## config.mk

```make
export PLATFORM = ihp-sg13g2
export DESIGN_NAME = uart_tx_fifo
export DESIGN_NICKNAME = d
export VERILOG_FILES = /design/src/rtl/uart_pkg.sv /design/src/rtl/uart_fifo.sv /design/src/rtl/uart_tx_fifo.sv
export SDC_FILE = /design/constraint.sdc
export NUM_CORES = 1
export LEC_CHECK = 0
export BUFFER_PORTS_ARGS = -buffer_cell sg13g2_buf_1
export CORE_AREA = 20 20 170 173
export CTS_CLUSTER_SIZE = 6
export DETAILED_ROUTE_END_ITERATION = 10
export DIE_AREA = 0 0 190 193
export GPL_TIMING_DRIVEN = 1
export HOLD_SLACK_MARGIN = 0.1
export PLACE_DENSITY = 0.65
export SYNTH_ARGS = -nofsm -noshare
export SYNTH_HDL_FRONTEND = slang
export SYNTH_HIERARCHICAL = 1
export SYNTH_SLANG_ARGS = --single-unit
```

## constraint.sdc

```tcl
create_clock -name clk -period 1.41 [get_ports clk]
set_input_delay 0.0705 -clock clk [delete_from_list [all_inputs] [get_ports clk]]
set_output_delay 0.0705 -clock clk [all_outputs]
set_load 0.005 [all_outputs]
```

## src/rtl/uart_pkg.sv

```systemverilog
// Shared UART definitions: FSM state encoding, parity modes, line levels and a parity helper.
// Imported by both the transmitter and the receiver so framing stays consistent.
package uart_pkg;

  typedef enum logic [2:0] {
    TX_IDLE,
    TX_START,
    TX_DATA,
    TX_PARITY,
    TX_STOP
  } tx_state_e;

  typedef enum logic [1:0] {
    PARITY_NONE = 2'd0,
    PARITY_EVEN = 2'd1,
    PARITY_ODD  = 2'd2
  } parity_e;

  localparam logic LINE_IDLE = 1'b1;
  localparam logic START_BIT = 1'b0;
  localparam logic STOP_BIT  = 1'b1;

  // Word is zero-extended to 9 bits; the padding does not change the XOR.
  function automatic logic parity_bit(input parity_e mode, input logic [8:0] word);
    return (mode == PARITY_ODD) ? ~^word : ^word;
  endfunction

endpackage

```

## src/rtl/uart_fifo.sv

```systemverilog
// Single-clock FIFO; head word is visible on pop_dat with zero latency, push/pop take effect at the edge.
// Push while full is ignored, pop while empty is ignored; full/empty/level come from registered occupancy.
module uart_fifo #(
  parameter int WIDTH = 8,
  parameter int DEPTH = 8
) (
  input  logic                     clk,
  input  logic                     rst,
  input  logic                     push,
  input  logic [WIDTH-1:0]         push_dat,
  input  logic                     pop,
  output logic [WIDTH-1:0]         pop_dat,
  output logic                     full,
  output logic                     empty,
  output logic [$clog2(DEPTH):0]   level
);

  localparam int AW = $clog2(DEPTH);
  localparam logic [AW:0] FULL_LVL = (AW+1)'(DEPTH);

  logic [WIDTH-1:0] mem [DEPTH];
  logic [AW-1:0]    wr_ptr;
  logic [AW-1:0]    rd_ptr;
  logic             push_ok;
  logic             pop_ok;

  assign full    = (level == FULL_LVL);
  assign empty   = (level == '0);
  assign push_ok = push && !full;
  assign pop_ok  = pop && !empty;
  assign pop_dat = mem[rd_ptr];

  always_ff @(posedge clk or posedge rst) begin
    if (rst) begin
      wr_ptr <= '0;
      rd_ptr <= '0;
      level  <= '0;
    end else begin
      if (push_ok) wr_ptr <= wr_ptr + 1'b1;
      if (pop_ok)  rd_ptr <= rd_ptr + 1'b1;
      case ({push_ok, pop_ok})
        2'b10:   level <= level + 1'b1;
        2'b01:   level <= level - 1'b1;
        default: ;
      endcase
    end
  end

  always_ff @(posedge clk) begin
    if (push_ok) mem[wr_ptr] <= push_dat;
  end

endmodule

```

## src/rtl/uart_tx_fifo.sv

```systemverilog
// UART transmitter draining a TX FIFO; line outputs are registered one clk behind the FSM (write->start bit = 2 clks).
// Writes while full are dropped and raise sticky error; enable low aborts the frame but keeps queued words.
module uart_tx_fifo
  import uart_pkg::*;
#(
  parameter int CLKS_PER_BIT = 16,
  parameter int DATA_BITS    = 8,
  parameter int PARITY_MODE  = 0,
  parameter int STOP_BITS    = 1,
  parameter int FIFO_DEPTH   = 8
) (
  input  logic                          clk,
  input  logic                          rst,
  input  logic                          enable,
  input  logic                          write,
  input  logic [DATA_BITS-1:0]          data,
  input  logic                          clear_error,
  output logic                          full,
  output logic [$clog2(FIFO_DEPTH):0]   level,
  output logic                          tx,
  output logic                          busy,
  output logic                          done,
  output logic                          error
);

  if (CLKS_PER_BIT < 2 || DATA_BITS < 5 || DATA_BITS > 9 || PARITY_MODE < 0 || PARITY_MODE > 2 ||
      STOP_BITS < 1 || STOP_BITS > 2 || FIFO_DEPTH < 2 || (FIFO_DEPTH & (FIFO_DEPTH - 1)) != 0)
  begin : g_bad_params
    $error("uart_tx_fifo: illegal parameter combination");
  end

  localparam int DIV_W = $clog2(CLKS_PER_BIT);
  localparam int BIT_W = $clog2(DATA_BITS + 1);
  localparam logic [DIV_W-1:0] DIV_LAST  = DIV_W'(CLKS_PER_BIT - 1);
  localparam logic [BIT_W-1:0] DATA_LAST = BIT_W'(DATA_BITS - 1);
  localparam logic [BIT_W-1:0] STOP_LAST = BIT_W'(STOP_BITS - 1);
  localparam parity_e PAR_MODE = parity_e'(PARITY_MODE[1:0]);

  tx_state_e            state, state_n;
  logic [DIV_W-1:0]     div_cnt, div_n;
  logic [BIT_W-1:0]     bit_idx, bit_n;
  logic [DATA_BITS-1:0] shift_reg, shift_n;
  logic                 par_reg, par_n;
  logic                 tx_n, busy_n, done_n;
  logic                 bit_end, start_frame;
  logic                 fifo_pop, fifo_empty;
  logic [DATA_BITS-1:0] fifo_dat;

  uart_fifo #(.WIDTH(DATA_BITS), .DEPTH(FIFO_DEPTH)) u_fifo (
    .clk      (clk),
    .rst      (rst),
    .push     (write),
    .push_dat (data),
    .pop      (fifo_pop),
    .pop_dat  (fifo_dat),
    .full     (full),
    .empty    (fifo_empty),
    .level    (level)
  );

  assign bit_end = (div_cnt == DIV_LAST);

  always_comb begin
    state_n     = state;
    div_n       = div_cnt;
    bit_n       = bit_idx;
    shift_n     = shift_reg;
    par_n       = par_reg;
    fifo_pop    = 1'b0;
    start_frame = 1'b0;
    tx_n        = LINE_IDLE;
    busy_n      = 1'b0;
    done_n      = 1'b0;
    if (state != TX_IDLE) div_n = bit_end ? '0 : div_cnt + 1'b1;
    case (state)
      TX_IDLE: start_frame = enable && !fifo_empty;
      TX_START: begin
        tx_n   = START_BIT;
        busy_n = 1'b1;
        if (bit_end) begin
          state_n = TX_DATA;
          bit_n   = '0;
        end
      end
      TX_DATA: begin
        tx_n   = shift_reg[0];
        busy_n = 1'b1;
        if (bit_end) begin
          shift_n = shift_reg >> 1;
          if (bit_idx == DATA_LAST) begin
            bit_n   = '0;
            state_n = (PAR_MODE == PARITY_NONE) ? TX_STOP : TX_PARITY;
          end else begin
            bit_n = bit_idx + 1'b1;
          end
        end
      end
      TX_PARITY: begin
        tx_n   = par_reg;
        busy_n = 1'b1;
        if (bit_end) state_n = TX_STOP;
      end
      TX_STOP: begin
        tx_n   = STOP_BIT;
        busy_n = 1'b1;
        if (bit_end) begin
          if (bit_idx == STOP_LAST) begin
            done_n      = 1'b1;
            start_frame = enable && !fifo_empty;
            state_n     = TX_IDLE;
          end else begin
            bit_n = bit_idx + 1'b1;
          end
        end
      end
      default: state_n = TX_IDLE;
    endcase
    // Parity is captured at load time because the data shifts out destructively.
    if (start_frame) begin
      fifo_pop = 1'b1;
      shift_n  = fifo_dat;
      par_n    = parity_bit(PAR_MODE, 9'(fifo_dat));
      bit_n    = '0;
      div_n    = '0;
      state_n  = TX_START;
    end
    if (state != TX_IDLE && !enable) begin
      state_n  = TX_IDLE;
      div_n    = '0;
      bit_n    = '0;
      fifo_pop = 1'b0;
      tx_n     = LINE_IDLE;
      busy_n   = 1'b0;
      done_n   = 1'b0;
    end
  end

  always_ff @(posedge clk or posedge rst) begin
    if (rst) begin
      state     <= TX_IDLE;
      div_cnt   <= '0;
      bit_idx   <= '0;
      shift_reg <= '0;
      par_reg   <= 1'b0;
      tx        <= LINE_IDLE;
      busy      <= 1'b0;
      done      <= 1'b0;
      error     <= 1'b0;
    end else begin
      state     <= state_n;
      div_cnt   <= div_n;
      bit_idx   <= bit_n;
      shift_reg <= shift_n;
      par_reg   <= par_n;
      tx        <= tx_n;
      busy      <= busy_n;
      done      <= done_n;
      if (write && full)    error <= 1'b1;
      else if (clear_error) error <= 1'b0;
    end
  end

endmodule

```

## After elaboration in Yosys (flattened, before gate mapping)

Memories as Yosys holds them, arrays and structs flattened.
Index checks and enable logic that the tools add are counted.

| cells by class | value |
|---|---|
| eq/ne operators | 17 |
| reduce and logical (&&, ||, !) cells | 23 |
| mux-type cells | 42 |
| $add $sub $neg | 6 |

Operators with widths:

| cell | count |
|---|---|
| 2-to-1 mux 4 bit | 11 |
| inequality test 4 bit, second input constant | 7 |
| 2-to-1 mux 3 bit | 8 |
| 2-to-1 mux 8 bit | 3 |
| 2-to-1 mux 1 bit | 15 |
| case mux 3 bit (5 select lines) | 1 |
| adder 4 x 1 -> 4 bit, second input constant | 3 |
| case mux 4 bit (3 select lines) | 1 |
| parity 9 bit | 1 |
| equality test 4 bit, second input constant | 2 |
| logical NOT 4 bit | 2 |
| case mux 4 bit (2 select lines) | 1 |
| nonzero test 2 bit | 4 |
| AND reduction 7 bit | 1 |
| adder 3 x 1 -> 3 bit, second input constant | 2 |
| equality test 3 x 2 -> 1 bit, second input constant | 2 |
| nonzero test 3 bit | 2 |
| logical AND 1 bit | 5 |
| AND reduction 5 bit | 1 |
| nonzero test 5 bit | 1 |
| equality test 4 x 3 -> 1 bit, second input constant | 1 |
| OR reduction 4 bit | 1 |
| subtractor 4 x 1 -> 4 bit, second input constant | 1 |
| equality test 3 x 1 -> 1 bit, second input constant | 1 |
| other kinds (9) | 11 |

| storage, ports and cells | value |
|---|---|
| memories kept | 1 |
| input port bits | 13 |
| flip-flop bits (word level) | 34 |
| logic and storage cells | 101 |
| output and inout bits | 9 |
| bits in writable memories | 64 |

Memories:

| memory | depth | width | read ports | clocked after memory_dff | write ports | line | RTL |
|---|---|---|---|---|---|---|---|
| u_fifo.mem | 8 | 8 | 1 | 0 | 1 | uart_fifo.sv:21 | `logic [WIDTH-1:0] mem [DEPTH];` |

## Logic depth before layout (Yosys ltp)

Gate-level depths: netlist (run 1).

| logic depth | value |
|---|---|
| word-level depth | 11 |
| gate-level depth with buffers | 12 |

## By module

The synthesis (run 1) kept the hierarchy.

Modules (own cells, without submodules):

| module | seq. area each (um2) | area an instance (um2) | instances | cells an instance |
|---|---|---|---|---|
| uart_fifo | 3,625.2 | 6,279.6 | 1 | 234 |
| uart_tx_fifo | 1,175.7 | 2,538.0 | 1 | 167 |

## Worst setup path after synthesis (run 1)

OpenSTA, ideal clock, no wires.

| timing path | value |
|---|---|
| path type | reg2reg |
| from | register u_fifo.level[2] |
| to | register u_fifo.level[2] |
| path buffers | 2 |
| slack | -0.148 ns |
| data arrival time | 1.436 ns |
| clock period less this slack | 1.558 ns |
| stages on the path, launching flop included | 13 |
| required time | 1.287 ns |
| cell sequence | dfrbpq_1 -> buf_16 -> nor3_2 -> nand2b_1 -> inv_1 -> nand2b_1 -> nor2_1 -> and2_1 -> buf_1 -> nor2b_1 -> nand3_1 -> and3_1 -> a21oi_1 |

| on the way | value |
|---|---|
| word-level cells in the longest chain between the ends | 11 |
| elaborated cells on any way between the ends | 18 |

Ends and longest elaborated chain:

| element | line | RTL |
|---|---|---|
| from (decl) | uart_fifo.sv:15 | `output logic [$clog2(DEPTH):0] level` |
| from (signal assigned) | uart_fifo.sv:42 | `2'b10: level <= level + 1'b1;` |
| from (signal assigned) | uart_fifo.sv:43 | `2'b01: level <= level - 1'b1;` |
| logical NOT 4 bit (*) | uart_fifo.sv:28 | `assign empty = (level == '0);` |
| net fifo_empty | uart_tx_fifo.sv:46 | `logic fifo_pop, fifo_empty;` |
| logical NOT 1 bit (*) | uart_tx_fifo.sv:76, uart_tx_fifo.sv:109 |  |
| logical AND 1 bit (*) | uart_tx_fifo.sv:76, uart_tx_fifo.sv:109 |  |
| 2-to-1 mux 1 bit | uart_tx_fifo.sv:107 | `if (bit_idx == STOP_LAST) begin` |
| 2-to-1 mux 1 bit | uart_tx_fifo.sv:106 | `if (bit_end) begin` |
| case mux 1 bit (2 select lines) (*) | uart_tx_fifo.sv:75 | `case (state)` |
| 2-to-1 mux 1 bit (*) | uart_tx_fifo.sv:119 | `if (start_frame) begin` |
| 2-to-1 mux 1 bit (*) | uart_tx_fifo.sv:127 | `if (state != TX_IDLE && !enable) begin` |
| net fifo_pop | uart_tx_fifo.sv:46 |  |
| logical AND 1 bit (*) | uart_fifo.sv:30 | `assign pop_ok = pop && !empty;` |
| equality test 2 x 1 -> 1 bit or equality test 2 bit (tied branches) | uart_fifo.sv:41 | `case ({push_ok, pop_ok})` |
| case mux 4 bit (2 select lines) or nonzero test 2 bit (tied branches) | -- |  |

Mark *: on every way through the listed nets, which the timed path passes. The rest lies on a longest branch.
A chain may end at the register's enable or synchronous reset.

## Final worst setup path (run 1)

| timing path | value |
|---|---|
| from | register u_fifo.level[2] |
| to | register u_fifo.level[2] |

| on the way | value |
|---|---|
| word-level cells in the longest chain between the ends | 11 |
| elaborated cells on any way between the ends | 18 |

Ends and longest elaborated chain:

| element | line |
|---|---|
| logical NOT 4 bit (*) | uart_fifo.sv:28 |
| net fifo_empty | uart_tx_fifo.sv:46 |
| logical NOT 1 bit (*) | uart_fifo.sv:30, uart_tx_fifo.sv:76, uart_tx_fifo.sv:109 |
| logical AND 1 bit | uart_tx_fifo.sv:76, uart_tx_fifo.sv:109 |
| 2-to-1 mux 1 bit | uart_tx_fifo.sv:107 |
| 2-to-1 mux 1 bit | uart_tx_fifo.sv:106 |
| case mux 1 bit (2 select lines) | uart_tx_fifo.sv:75 |
| 2-to-1 mux 1 bit | uart_tx_fifo.sv:119 |
| 2-to-1 mux 1 bit | uart_tx_fifo.sv:127 |
| logical AND 1 bit (*) | uart_fifo.sv:30 |
| equality test 2 x 1 -> 1 bit or equality test 2 bit (tied branches) | uart_fifo.sv:41 |
| case mux 4 bit (2 select lines) or nonzero test 2 bit (tied branches) | -- |

Marked as above.

==> results of run 1 <==
==> metal layers <==
| metal | GRT usage | up-vias |
|---|---|---|
| Metal4 | 0 | 0 |
| Metal2 | 0.147 | 1494 |
| Metal1 | - | 1761 |
| Metal5 | 0 | - |
| Metal3 | 0.0871 | 67 |
==> layout make-up <==
| cell class | count | share of cell area |
|---|---|---|
| Timing Repair Buffer | 74 | 0.0674 |
| Sequential cell | 98 | 0.451 |
| Clock buffer | 17 | 0.0703 |
| Multi-Input combinational cell | 264 | 0.350 |
| Tie cell | 64 | 0.0436 |
| Clock inverter | 14 | 0.00715 |
| Inverter | 19 | 0.0104 |
==> power by group <==
group	total [mW]	switching, mW	internal, mW
sequential	5.99	0.484	5.50
combinational	3.62	1.52	2.10
clock	2.58	0.854	1.73
total	12.2	2.86	9.33
==> metrics by stage <==
step	hold slack (ps)	instance area, µm²	TNS [ps]
after global routing	301	10700	-12.7
final	290	10700	0
after detailed placement	281	9600	0
after global placement	274	9600	0
after floorplan	186	9310	-7.48
after CTS	289	10600	0
==> cell families after synthesis <==
kind of cell    count (synthesis)  share of synthesized area
buf+inv                        38                     0.0331
simple gates                  107                      0.113
xor+xnor                       17                     0.0280
other cells                     1                   0.000823
mux                            92                      0.226
compound gates                 48                     0.0547
flops                          98                      0.544
==> timing repair <==
action,in CTS,in global routing
hold buffers,13,0
gates resized for setup,0,3
setup buffers,0,1
hold endpoints to repair,70,0
endpoints found under the setup margin,0,6
==> worst max-delay path by stage <==
stage	from	to	cells past startpoint
5_1_grt	u_fifo/level[2]	u_fifo/level[2]	10
3_5_place_dp	u_fifo/level[2]	u_fifo/level[2]	10
6_report	u_fifo/level[2]	u_fifo/level[2]	10
4_1_cts	u_fifo/level[2]	u_fifo/level[2]	10
2_1_floorplan	u_fifo/level[2]	u_fifo/level[2]	12
3_3_place_gp	u_fifo/rd_ptr[1]	par_reg	7
==> placed cells by master (no fill, tap or decap), types with 6 or more instances in the layout <==
| master | count |
|---|---|
| xnor2_1 | 13 |
| nand2_1 | 24 |
| nand2b_1 | 9 |
| buf_2 | 10 |
| buf_1 | 46 |
| nand4_1 | 6 |
| tiehi | 64 |
| nor2_1 | 15 |
| buf_16 | 16 |
| dlygate4sd3_1 | 13 |
| mux4_1 | 16 |
| a22oi_1 | 11 |
| a21oi_1 | 14 |
| nor3_1 | 11 |
| nand3_1 | 11 |
| mux2_1 | 76 |
| dfrbpq_1 | 97 |
| inv_1 | 31 |
| o21ai_1 | 17 |
==> worst min-delay path, cell delays in order, from the launching register on <==
cell and delay [ps]:
dfrbpq_1 180, nand2_1 40, nand2_1 40
==> impl_metrics.env, run 1 <==
export IMPL_worstSetupPathType="flop to flop"
export IMPL_r2r_start="u_fifo/level[2]"
export IMPL_antennaDiodeCount=0
export IMPL_drive_above_1_share=0.0855
export IMPL_layout_nets=551
export IMPL_final_min_clock_period_ps=1340
export IMPL_path_max_fanout=7
export IMPL_synthCells=401
export IMPL_detail_route_first_pass_iterations=4
export IMPL_worst_path_buf_inv=1
export IMPL_synth_top_area_cell="dfrbpq_1"
export IMPL_pre_cts_ws_ps=86.1
export IMPL_post_route_util=0.483
export IMPL_antenna_found_initial=0
export IMPL_synthToLayoutAreaGrowth_pct=20.8
export IMPL_grt_usage=0.0566
export IMPL_clock_sinks=98
export IMPL_drv_fanout=1
export IMPL_cap_violations=0
export IMPL_cts_made_buffers=17
export IMPL_slew_viol_final=0
export IMPL_grt_ovfl_total=0
export IMPL_yosys_most_used_dff="dfrbpq_1"
export IMPL_metal3WireLength_mm=6.24
export IMPL_h_tree_depth=4
export IMPL_ant_nets=0
export IMPL_ir_drop_mv=7.96
export IMPL_grt_pass1_wl_mm=23.3
export IMPL_register_area_mm2=0.00480
export IMPL_start_util=0.399
export IMPL_clockBufferDepth=2
export IMPL_fin_total_pwr_mw=12.2
export IMPL_yosysSeqAreaShare=0.544
export IMPL_dp_cells=505
export IMPL_yosysTopAreaCellShare=0.544
export IMPL_synth_area_per_cell_um2=22.0
export IMPL_vias=3322
export IMPL_skew_ps=2.50
export IMPL_setup_violations=0
export IMPL_hold_path_depth=2
export IMPL_fin_cells=550
export IMPL_ys_warn_count=4
export IMPL_max_slew_worst_pin_slew_ps=310
export IMPL_critical_path_max_stage_delay_ps=200
export IMPL_largest_register_ffs=64
export IMPL_clock_fmax_mhz=747
export IMPL_critPathLaunchType="flop"
export IMPL_place_hpwl_mm=10.4
export IMPL_cts_root_buf="buf_8"
export IMPL_worstHoldEndpoint="shift_reg[1]"
export IMPL_grt_max_degree=17
export IMPL_crit_chain="nor3_2 -> nand2b_1 -> inv_2 -> nand2b_2 -> nor2_1 -> and2_2 -> nor2b_2 -> a221oi_1 -> and3_1 -> a21oi_1"
export IMPL_synth_most_common_cell="dfrbpq_1"
export IMPL_die_width_um=190
export IMPL_taps=0
export IMPL_via_per_inst=6.04
export IMPL_wl_per_cell_um=26.4
export IMPL_finalCritPeriodShare=0.949
export IMPL_die_height_um=193
export IMPL_r2r_cells=10
export IMPL_fill_cells=1218
export IMPL_cts_tree="done"
export IMPL_r2r_setup_slack_ps=70
export IMPL_io_buffers=21
export IMPL_path_delay_family="simple AND/OR/NAND/NOR gates"
export IMPL_drtIter0Drc=168
export IMPL_top_layer="Metal4"
export IMPL_cp_arrival_ps=1510
export IMPL_status="finished, violations left"
export IMPL_clkLatencyLatePin_ps=300
export IMPL_hold_viol=0
export IMPL_syn_area_mm2=0.00882
export IMPL_violations="max-fanout violations"
export IMPL_dieArea_mm2=0.0367
export IMPL_io_pins=22
export IMPL_yosys_top_cells_area="dfrbpq_1 (54%), mux2_1 (16%), mux4_1 (6.9%)"
export IMPL_grt_pass1_vias=3565
export IMPL_routed_wl_mm=14.5
export IMPL_num_rows=39
export IMPL_hold_class="flop to flop"
export IMPL_gp_congestion=0.473
export IMPL_wirelength_metal2_mm=7.95
export IMPL_p_leak_nw=788
export IMPL_cpMaxStageDelayCell="dfrbpq_2"
export IMPL_crit_path_end_kind="flop"
export IMPL_core_area_mm2=0.0221
export IMPL_synth_seq_cells=98
export IMPL_maxSlewHeadroom=0.876
export IMPL_worst_slack_ps=72.1
export IMPL_multiInputGateArea_mm2=0.00373
export IMPL_p_per_area_mw_per_mm2=1140
export IMPL_min_from="shift_reg[1]"
export IMPL_clk_pin_slew_ps=30
export IMPL_ys_top_cells_by_count="dfrbpq_1 (98), mux2_1 (76), nand2_1 (24)"
export IMPL_yosysUniqueCellTypes=33
export IMPL_drc=0
export IMPL_wl_metal4_um=348
export IMPL_r2r_end="u_fifo/level[2]"
export IMPL_cp_required_ps=1580
(Power assumes the default switching activity.)
==> run 2: changes to the inputs <==
--- a/config.mk
+++ b/config.mk
@@ -6,13 +6,12 @@
 export NUM_CORES = 1
 export LEC_CHECK = 0
 export BUFFER_PORTS_ARGS = -buffer_cell sg13g2_buf_1
-export CORE_AREA = 20 20 170 173
+export CORE_AREA = 24 24 174 177
 export CTS_CLUSTER_SIZE = 6
 export DETAILED_ROUTE_END_ITERATION = 10
-export DIE_AREA = 0 0 190 193
+export DIE_AREA = 0 0 198 201
 export GPL_TIMING_DRIVEN = 1
 export HOLD_SLACK_MARGIN = 0.1
-export PLACE_DENSITY = 0.65
 export SYNTH_ARGS = -nofsm -noshare
 export SYNTH_HDL_FRONTEND = slang
 export SYNTH_HIERARCHICAL = 1
==> run 2 against run 1 <==
Against the previous run: the flow still finishes with violations (max-fanout violations); first-iteration DRC count up 79%; fmax is 0.57% higher; largest cell class unchanged; cell area increased by 0.24%; largest power group unchanged; die area increased by 8.5%; non-clock buffer count grew 4; core utilization up 0.12 points; critical path depth stayed put; total power rose by 0.44%.
==> impl_metrics.env, run 2 (synthesis results as in run 1) <==
export IMPL_finalCritPeriodShare=0.943
export IMPL_clkLatencyLatePin_ps=300
export IMPL_critPathLaunchType="flop"
export IMPL_power_switching_mw=2.89
export IMPL_status="finished, violations left"
export IMPL_start_util=0.399
export IMPL_final_cell_mix="dfrbpq_1 (96), mux2_1 (76), tiehi (64), buf_1 (54), inv_1 (31)"
export IMPL_vias=3347
export IMPL_crit_path_end_kind="flop"
export IMPL_p_int_mw=9.35
export IMPL_ir_drop_mv=67.2
export IMPL_cts_root_buf="buf_8"
export IMPL_hold_class="input port to flop"
export IMPL_wl_per_cell_um=26.3
export IMPL_cp_arrival_ps=1490
export IMPL_setup_violations=0
export IMPL_hold_ws_ps=122
export IMPL_synthToLayoutAreaGrowth_pct=21.1
export IMPL_h_tree_depth=4
export IMPL_final_common_cell="dfrbpq_1"
export IMPL_die_width_um=198
export IMPL_dieArea_mm2=0.0398
export IMPL_path_max_fanout=6
export IMPL_grt_ovfl_total=0
export IMPL_drive_above_1_share=0.0848
export IMPL_drv_fanout=1
export IMPL_drc=0
export IMPL_clock_fmax_mhz=752
export IMPL_p_comb_frac=0.298
export IMPL_core_area_mm2=0.0221
export IMPL_post_route_util=0.484
export IMPL_clk_pin_slew_ps=30
export IMPL_io_pins=22
export IMPL_hold_viol=0
export IMPL_p_leak_nw=785
export IMPL_max_slew_worst_pin_slew_ps=330
export IMPL_dp_cells=509
export IMPL_grt_usage=0.0528
export IMPL_p_per_area_mw_per_mm2=1150
export IMPL_antennaDiodeCount=0
export IMPL_cap_violations=0
export IMPL_critical_path_max_stage_delay_ps=200
export IMPL_worstSetupPathType="flop to flop"
export IMPL_cpMaxStageDelayCell="dfrbpq_2"
export IMPL_drtIter0Drc=301
export IMPL_crit_chain="nor3_2 -> nand2b_1 -> inv_2 -> nand2b_2 -> nor2_2 -> and2_2 -> nor2b_2 -> a221oi_1 -> and3_1 -> a21oi_1"
export IMPL_cp_required_ps=1570
export IMPL_seq_power_share=0.490
export IMPL_clkPwrFrac=0.212
export IMPL_num_rows=39
export IMPL_clock_sinks=98
export IMPL_via_per_inst=6.04
export IMPL_fin_cells=554
export IMPL_layout_nets=555
export IMPL_skew_ps=4.83
export IMPL_fill_cells=1219
export IMPL_largest_register_ffs=64
export IMPL_clockBufferDepth=2
export IMPL_grt_pass1_vias=3538
export IMPL_cts_made_buffers=17
export IMPL_taps=0
export IMPL_rsz0062_at_grt="no"
export IMPL_die_height_um=201
export IMPL_ant_nets=0
export IMPL_final_min_clock_period_ps=1330
export IMPL_antenna_found_initial=0
export IMPL_cts_tree="done"
export IMPL_violations="max-fanout violations"
export IMPL_swShare=0.236
export IMPL_io_buffers=21
export IMPL_maxSlewHeadroom=0.868
export IMPL_slew_viol_final=0
export IMPL_routed_wl_mm=14.6
export IMPL_grt_max_degree=17
export IMPL_place_hpwl_mm=10.6
export IMPL_gp_congestion=0.459
export IMPL_grt_pass1_wl_mm=23.6
export IMPL_detail_route_first_pass_iterations=4
[run 2: changes by cell type in the layout (fill, tap and decap cells not counted), sizes merged]
cell         previous run  this run
buf                    78        84
dlygate4sd3            13        11
[run 2: area by class of cell]
| cell class | instances | area, µm² | area share |
|---|---|---|---|
| clock buffer | 17 | 749 | 0.0702 |
| inverter | 19 | 111 | 0.0104 |
| timing repair buffer | 78 | 738 | 0.0691 |
| tie | 64 | 464 | 0.0435 |
| clock inverter | 14 | 76.2 | 0.00714 |
| sequential | 98 | 4800 | 0.450 |
| multi-input combinational | 264 | 3740 | 0.350 |
[run 2: repair_timing]
action / in CTS / in global routing
cloned: 0 / 0
setup buffers: 0 / 3
setup endpoints to repair: 1 / 7
hold buffers: 11 / 0
pin swaps: 0 / 2
hold endpoints to repair: 74 / 0
resized for setup: 1 / 4
[run 2: worst paths after layout]
kind	start	slack (ps)	depth (start not counted)	endpoint
setup / recovery	u_fifo/level[2]	80	10	u_fifo/level[2]
hold / removal	write	120	4	error
setup reg to reg	u_fifo/level[2]	80	10	u_fifo/level[2]
hold reg to reg	shift_reg[2]	290	2	shift_reg[2]
max in group asynchronous	rst	540	5	bit_idx[1]
min in group asynchronous	rst	460	3	state[0]
[run 2: power by group through the flow]
stage / combinational, mW / sequential, mW / clock, mW
6_report: 3.65 / 6.00 / 2.59
5_1_grt: 3.96 / 6.11 / 2.77
4_1_cts: 3.65 / 6.01 / 2.64
3_5_place_dp: 3.60 / 6.04 / 0
3_3_place_gp: 3.52 / 6.04 / 0
2_1_floorplan: 2.99 / 5.84 / 0
[run 2: critical path, delay by kind of cell (launching register included)]
kind	cells	cell delay, ps
simple gates	7	750
compound gates	2	190
flops	1	200
buf+inv	1	50
[run 2: stage by stage]
| step | worst slack (ps) | TNS [ps] | total power [mW] | instance area [µm²] |
|---|---|---|---|---|
| after floorplan | -7.48 | -7.48 | 8.82 | 9310 |
| after global placement | 58.2 | 0 | 9.56 | 9630 |
| after detailed placement | 11.9 | 0 | 9.64 | 9630 |
| after CTS | 32.1 | 0 | 12.3 | 10600 |
| after global routing | 8.86 | 0 | 12.8 | 10700 |
| final | 79.7 | 0 | 12.2 | 10700 |
[run 2: metal layers]
metal / routed length, µm / track usage / vias up
Metal2: 8120 / 0.138 / 1518
Metal1: - / - / 1776
Metal3: 6230 / 0.0801 / 53
Metal5: 0 / 0 / -
Metal4: 207 / 0 / 0
==> run 3: changes to the inputs <==
--- a/config.mk
+++ b/config.mk
@@ -7,6 +7,7 @@
 export LEC_CHECK = 0
 export BUFFER_PORTS_ARGS = -buffer_cell sg13g2_buf_1
 export CORE_AREA = 24 24 174 177
+export CTS_BUF_LIST = sg13g2_buf_2 sg13g2_buf_4 sg13g2_buf_8
 export CTS_CLUSTER_SIZE = 6
 export DETAILED_ROUTE_END_ITERATION = 10
 export DIE_AREA = 0 0 198 201
==> constraint.sdc (replaced) <==
create_clock -name clk -period 1.2 [get_ports clk]
set_input_delay 0.06 -clock clk [delete_from_list [all_inputs] [get_ports clk]]
set_output_delay 0.06 -clock clk [all_outputs]
set_load 0.005 [all_outputs]
==> run 3 against run 2 <==
Against the previous run: the flow finishes with violations (max-fanout violations, negative setup slack); sequential cell count is the same; worst setup slack worse by 130 ps; critical path depth grew 1; first-iteration DRC count shrank 19%; global-route usage is essentially flat; sequential power rose by 18%; critical path type unchanged; count of clock-buffer cells in the layout unchanged; total power increased by 12%; worst hold slack worse by 2.7 ps.
==> impl_metrics.env, run 3 (synthesis results as in run 1) <==
export IMPL_vias=3458
export IMPL_ir_drop_mv=25.1
export IMPL_via_per_inst=6.00
export IMPL_drtIter0Drc=243
export IMPL_max_slew_worst_pin_slew_ps=260
export IMPL_worstHoldEndpoint="u_fifo/mem[5][6]"
export IMPL_grt_pass1_wl_mm=23.6
export IMPL_cp_arrival_ps=1360
export IMPL_place_hpwl_mm=10.9
export IMPL_cap_violations=0
export IMPL_setup_worst_path_start="u_fifo/level[2]"
export IMPL_final_cell_mix="dfrbpq_1 (94), mux2_1 (76), buf_1 (70), tiehi (64)"
export IMPL_h_tree_depth=4
export IMPL_p_leak_nw=779
export IMPL_gp_congestion=0.471
export IMPL_metal3WireLength_mm=6.47
export IMPL_use_metal3=0.0806
export IMPL_seq_power_share=0.515
export IMPL_hold_class="input port to flop"
export IMPL_cp_required_ps=1310
export IMPL_p_per_area_mw_per_mm2=1280
export IMPL_finalCritPeriodShare=1.04
export IMPL_core_area_mm2=0.0221
export IMPL_setup_violations=17
export IMPL_grt_pass1_vias=3606
export IMPL_detail_route_first_pass_iterations=5
export IMPL_cts_made_buffers=17
export IMPL_final_min_clock_period_ps=1250
export IMPL_clockBufferDepth=2
export IMPL_status="finished, violations left"
export IMPL_p_int_mw=10.4
export IMPL_antennaDiodeCount=0
export IMPL_layout_nets=577
export IMPL_min_from="data[6]"
export IMPL_clkPwrFrac=0.138
export IMPL_worst_slack_ps=-49.9
export IMPL_clk_pin_slew_ps=30
export IMPL_critPathLaunchType="flop"
export IMPL_ant_nets=0
export IMPL_grt_max_degree=17
export IMPL_r2r_start="u_fifo/level[2]"
export IMPL_crit_chain="nor3_2 -> nand2b_1 -> inv_2 -> nand2b_1 -> nor2_2 -> and2_2 -> buf_8 -> nor2b_2 -> nand3_1 -> and3_1 -> a21oi_1"
export IMPL_wl_metal4_um=342
export IMPL_post_route_util=0.484
export IMPL_grt_use_metal4=0
export IMPL_dieArea_mm2=0.0398
export IMPL_clock_sinks=98
export IMPL_die_width_um=198
export IMPL_path_max_fanout=6
export IMPL_taps=0
export IMPL_final_common_cell="dfrbpq_1"
export IMPL_rsz0062_at_grt="yes"
export IMPL_power_switching_mw=3.34
export IMPL_dp_cells=526
export IMPL_die_height_um=201
export IMPL_drv_fanout=1
export IMPL_r2r_cells=11
export IMPL_wl_per_cell_um=26.2
export IMPL_cpMostUsedCell="nand2b_1"
export IMPL_hold_ws_ps=120
export IMPL_clkLatencyLatePin_ps=230
export IMPL_timing_setup_tns_ps=-380
export IMPL_fin_total_pwr_mw=13.7
export IMPL_violations="max-fanout violations, negative setup slack"
export IMPL_swShare=0.243
export IMPL_skew_ps=6.82
export IMPL_crit_path_end_kind="flop"
export IMPL_num_rows=39
export IMPL_busiest_layer="Metal2"
export IMPL_grt_ovfl_total=0
export IMPL_largest_register_ffs=64
export IMPL_r2r_end="u_fifo/level[2]"
export IMPL_grtUsagemetal2=0.136
export IMPL_maxSlewHeadroom=0.896
export IMPL_synthToLayoutAreaGrowth_pct=21.3
export IMPL_r2r_setup_slack_ps=-50
export IMPL_slew_viol_final=0
export IMPL_hold_path_depth=2
export IMPL_routed_wl_mm=15.1
export IMPL_critical_path_max_stage_delay_ps=190
export IMPL_p_comb_frac=0.347
export IMPL_grt_usage=0.0525
export IMPL_antenna_found_initial=0
export IMPL_cts_root_buf="buf_8"
export IMPL_hold_viol=0
export IMPL_io_buffers=21
export IMPL_wirelength_metal2_mm=8.28
export IMPL_io_pins=22
export IMPL_clock_fmax_mhz=800
export IMPL_fin_cells=576
export IMPL_drc=0
export IMPL_cpMaxStageDelayCell="dfrbpq_2"
export IMPL_start_util=0.399
export IMPL_worstSetupPathType="flop to flop"
export IMPL_drive_above_1_share=0.120
export IMPL_cts_tree="done"
[run 3: cell count changes in the layout (fill, tap and decap cells not counted), moves of 2 or more]
cell           before  now
buf_16             16    1
buf_4               1    5
a21oi_1            14    9
dfrbpq_2            2    4
dfrbpq_1           96   94
a21oi_2             0    5
buf_8               4   31
buf_2               9    7
dlygate4sd3_1      11    3
buf_1              54   70
[run 3: worst max path at each step]
stage / end / slack, ps / cells past startpoint
final: u_fifo/level[2] / -50 / 11
after floorplan: u_fifo/level[2] / -220 / 12
after global placement: par_reg / -60 / 7
after detailed placement: par_reg / -90 / 7
after global routing: u_fifo/level[1] / -150 / 11
after CTS: par_reg / -40 / 7
[run 3: cell type report]
| cell class | count | area (µm²) |
|---|---|---|
| flip-flops and latches | 98 | 4810 |
| repair buffers | 100 | 1070 |
| inverters | 19 | 111 |
| clock buffers | 17 | 401 |
| multi-input cells | 264 | 3760 |
| fillers | 1241 | 11400 |
| tie cells | 64 | 464 |
| clock inverters | 14 | 76.2 |
[run 3: power groups by stage]
| stage | clock [mW] | combinational [mW] | sequential [mW] |
|---|---|---|---|
| 2_1_floorplan | 0 | 3.60 | 6.86 |
| 3_3_place_gp | 0 | 4.45 | 7.09 |
| 3_5_place_dp | 0 | 4.53 | 7.11 |
| 4_1_cts | 1.95 | 4.68 | 7.09 |
| 5_1_grt | 2.07 | 5.23 | 7.18 |
| 6_report | 1.90 | 4.77 | 7.07 |
[run 3: repair_timing]
action,4_1_cts,5_1_grt
setup buffers,8,11
resized for setup,9,14
setup endpoints to repair,12,45
pin swaps,10,21
hold endpoints to repair,3,0
hold buffers,3,0
[run 3: stage by stage]
step / area (µm²) / worst slack (ps)
after floorplan: 9380 / -216
after global placement: 9910 / -63.0
after detailed placement: 9910 / -92.7
after CTS: 10600 / -40.5
after global routing: 10700 / -153
final: 10700 / -49.9
[run 3: critical path: cells and delay by family, from the launching register on]
family | cells | cell delay (ps)
buffers and inverters | 2 | 130
AND/OR/NAND/NOR | 8 | 760
flip-flops | 1 | 190
AO/OA/AOI/OAI | 1 | 50
[run 3: metal layers]
| metal | share of wire | vias to the layer above |
|---|---|---|
| Metal1 | - | 1815 |
| Metal2 | 0.55 | 1582 |
| Metal3 | 0.43 | 61 |
| Metal4 | 0.023 | 0 |
| Metal5 | 0 | - |
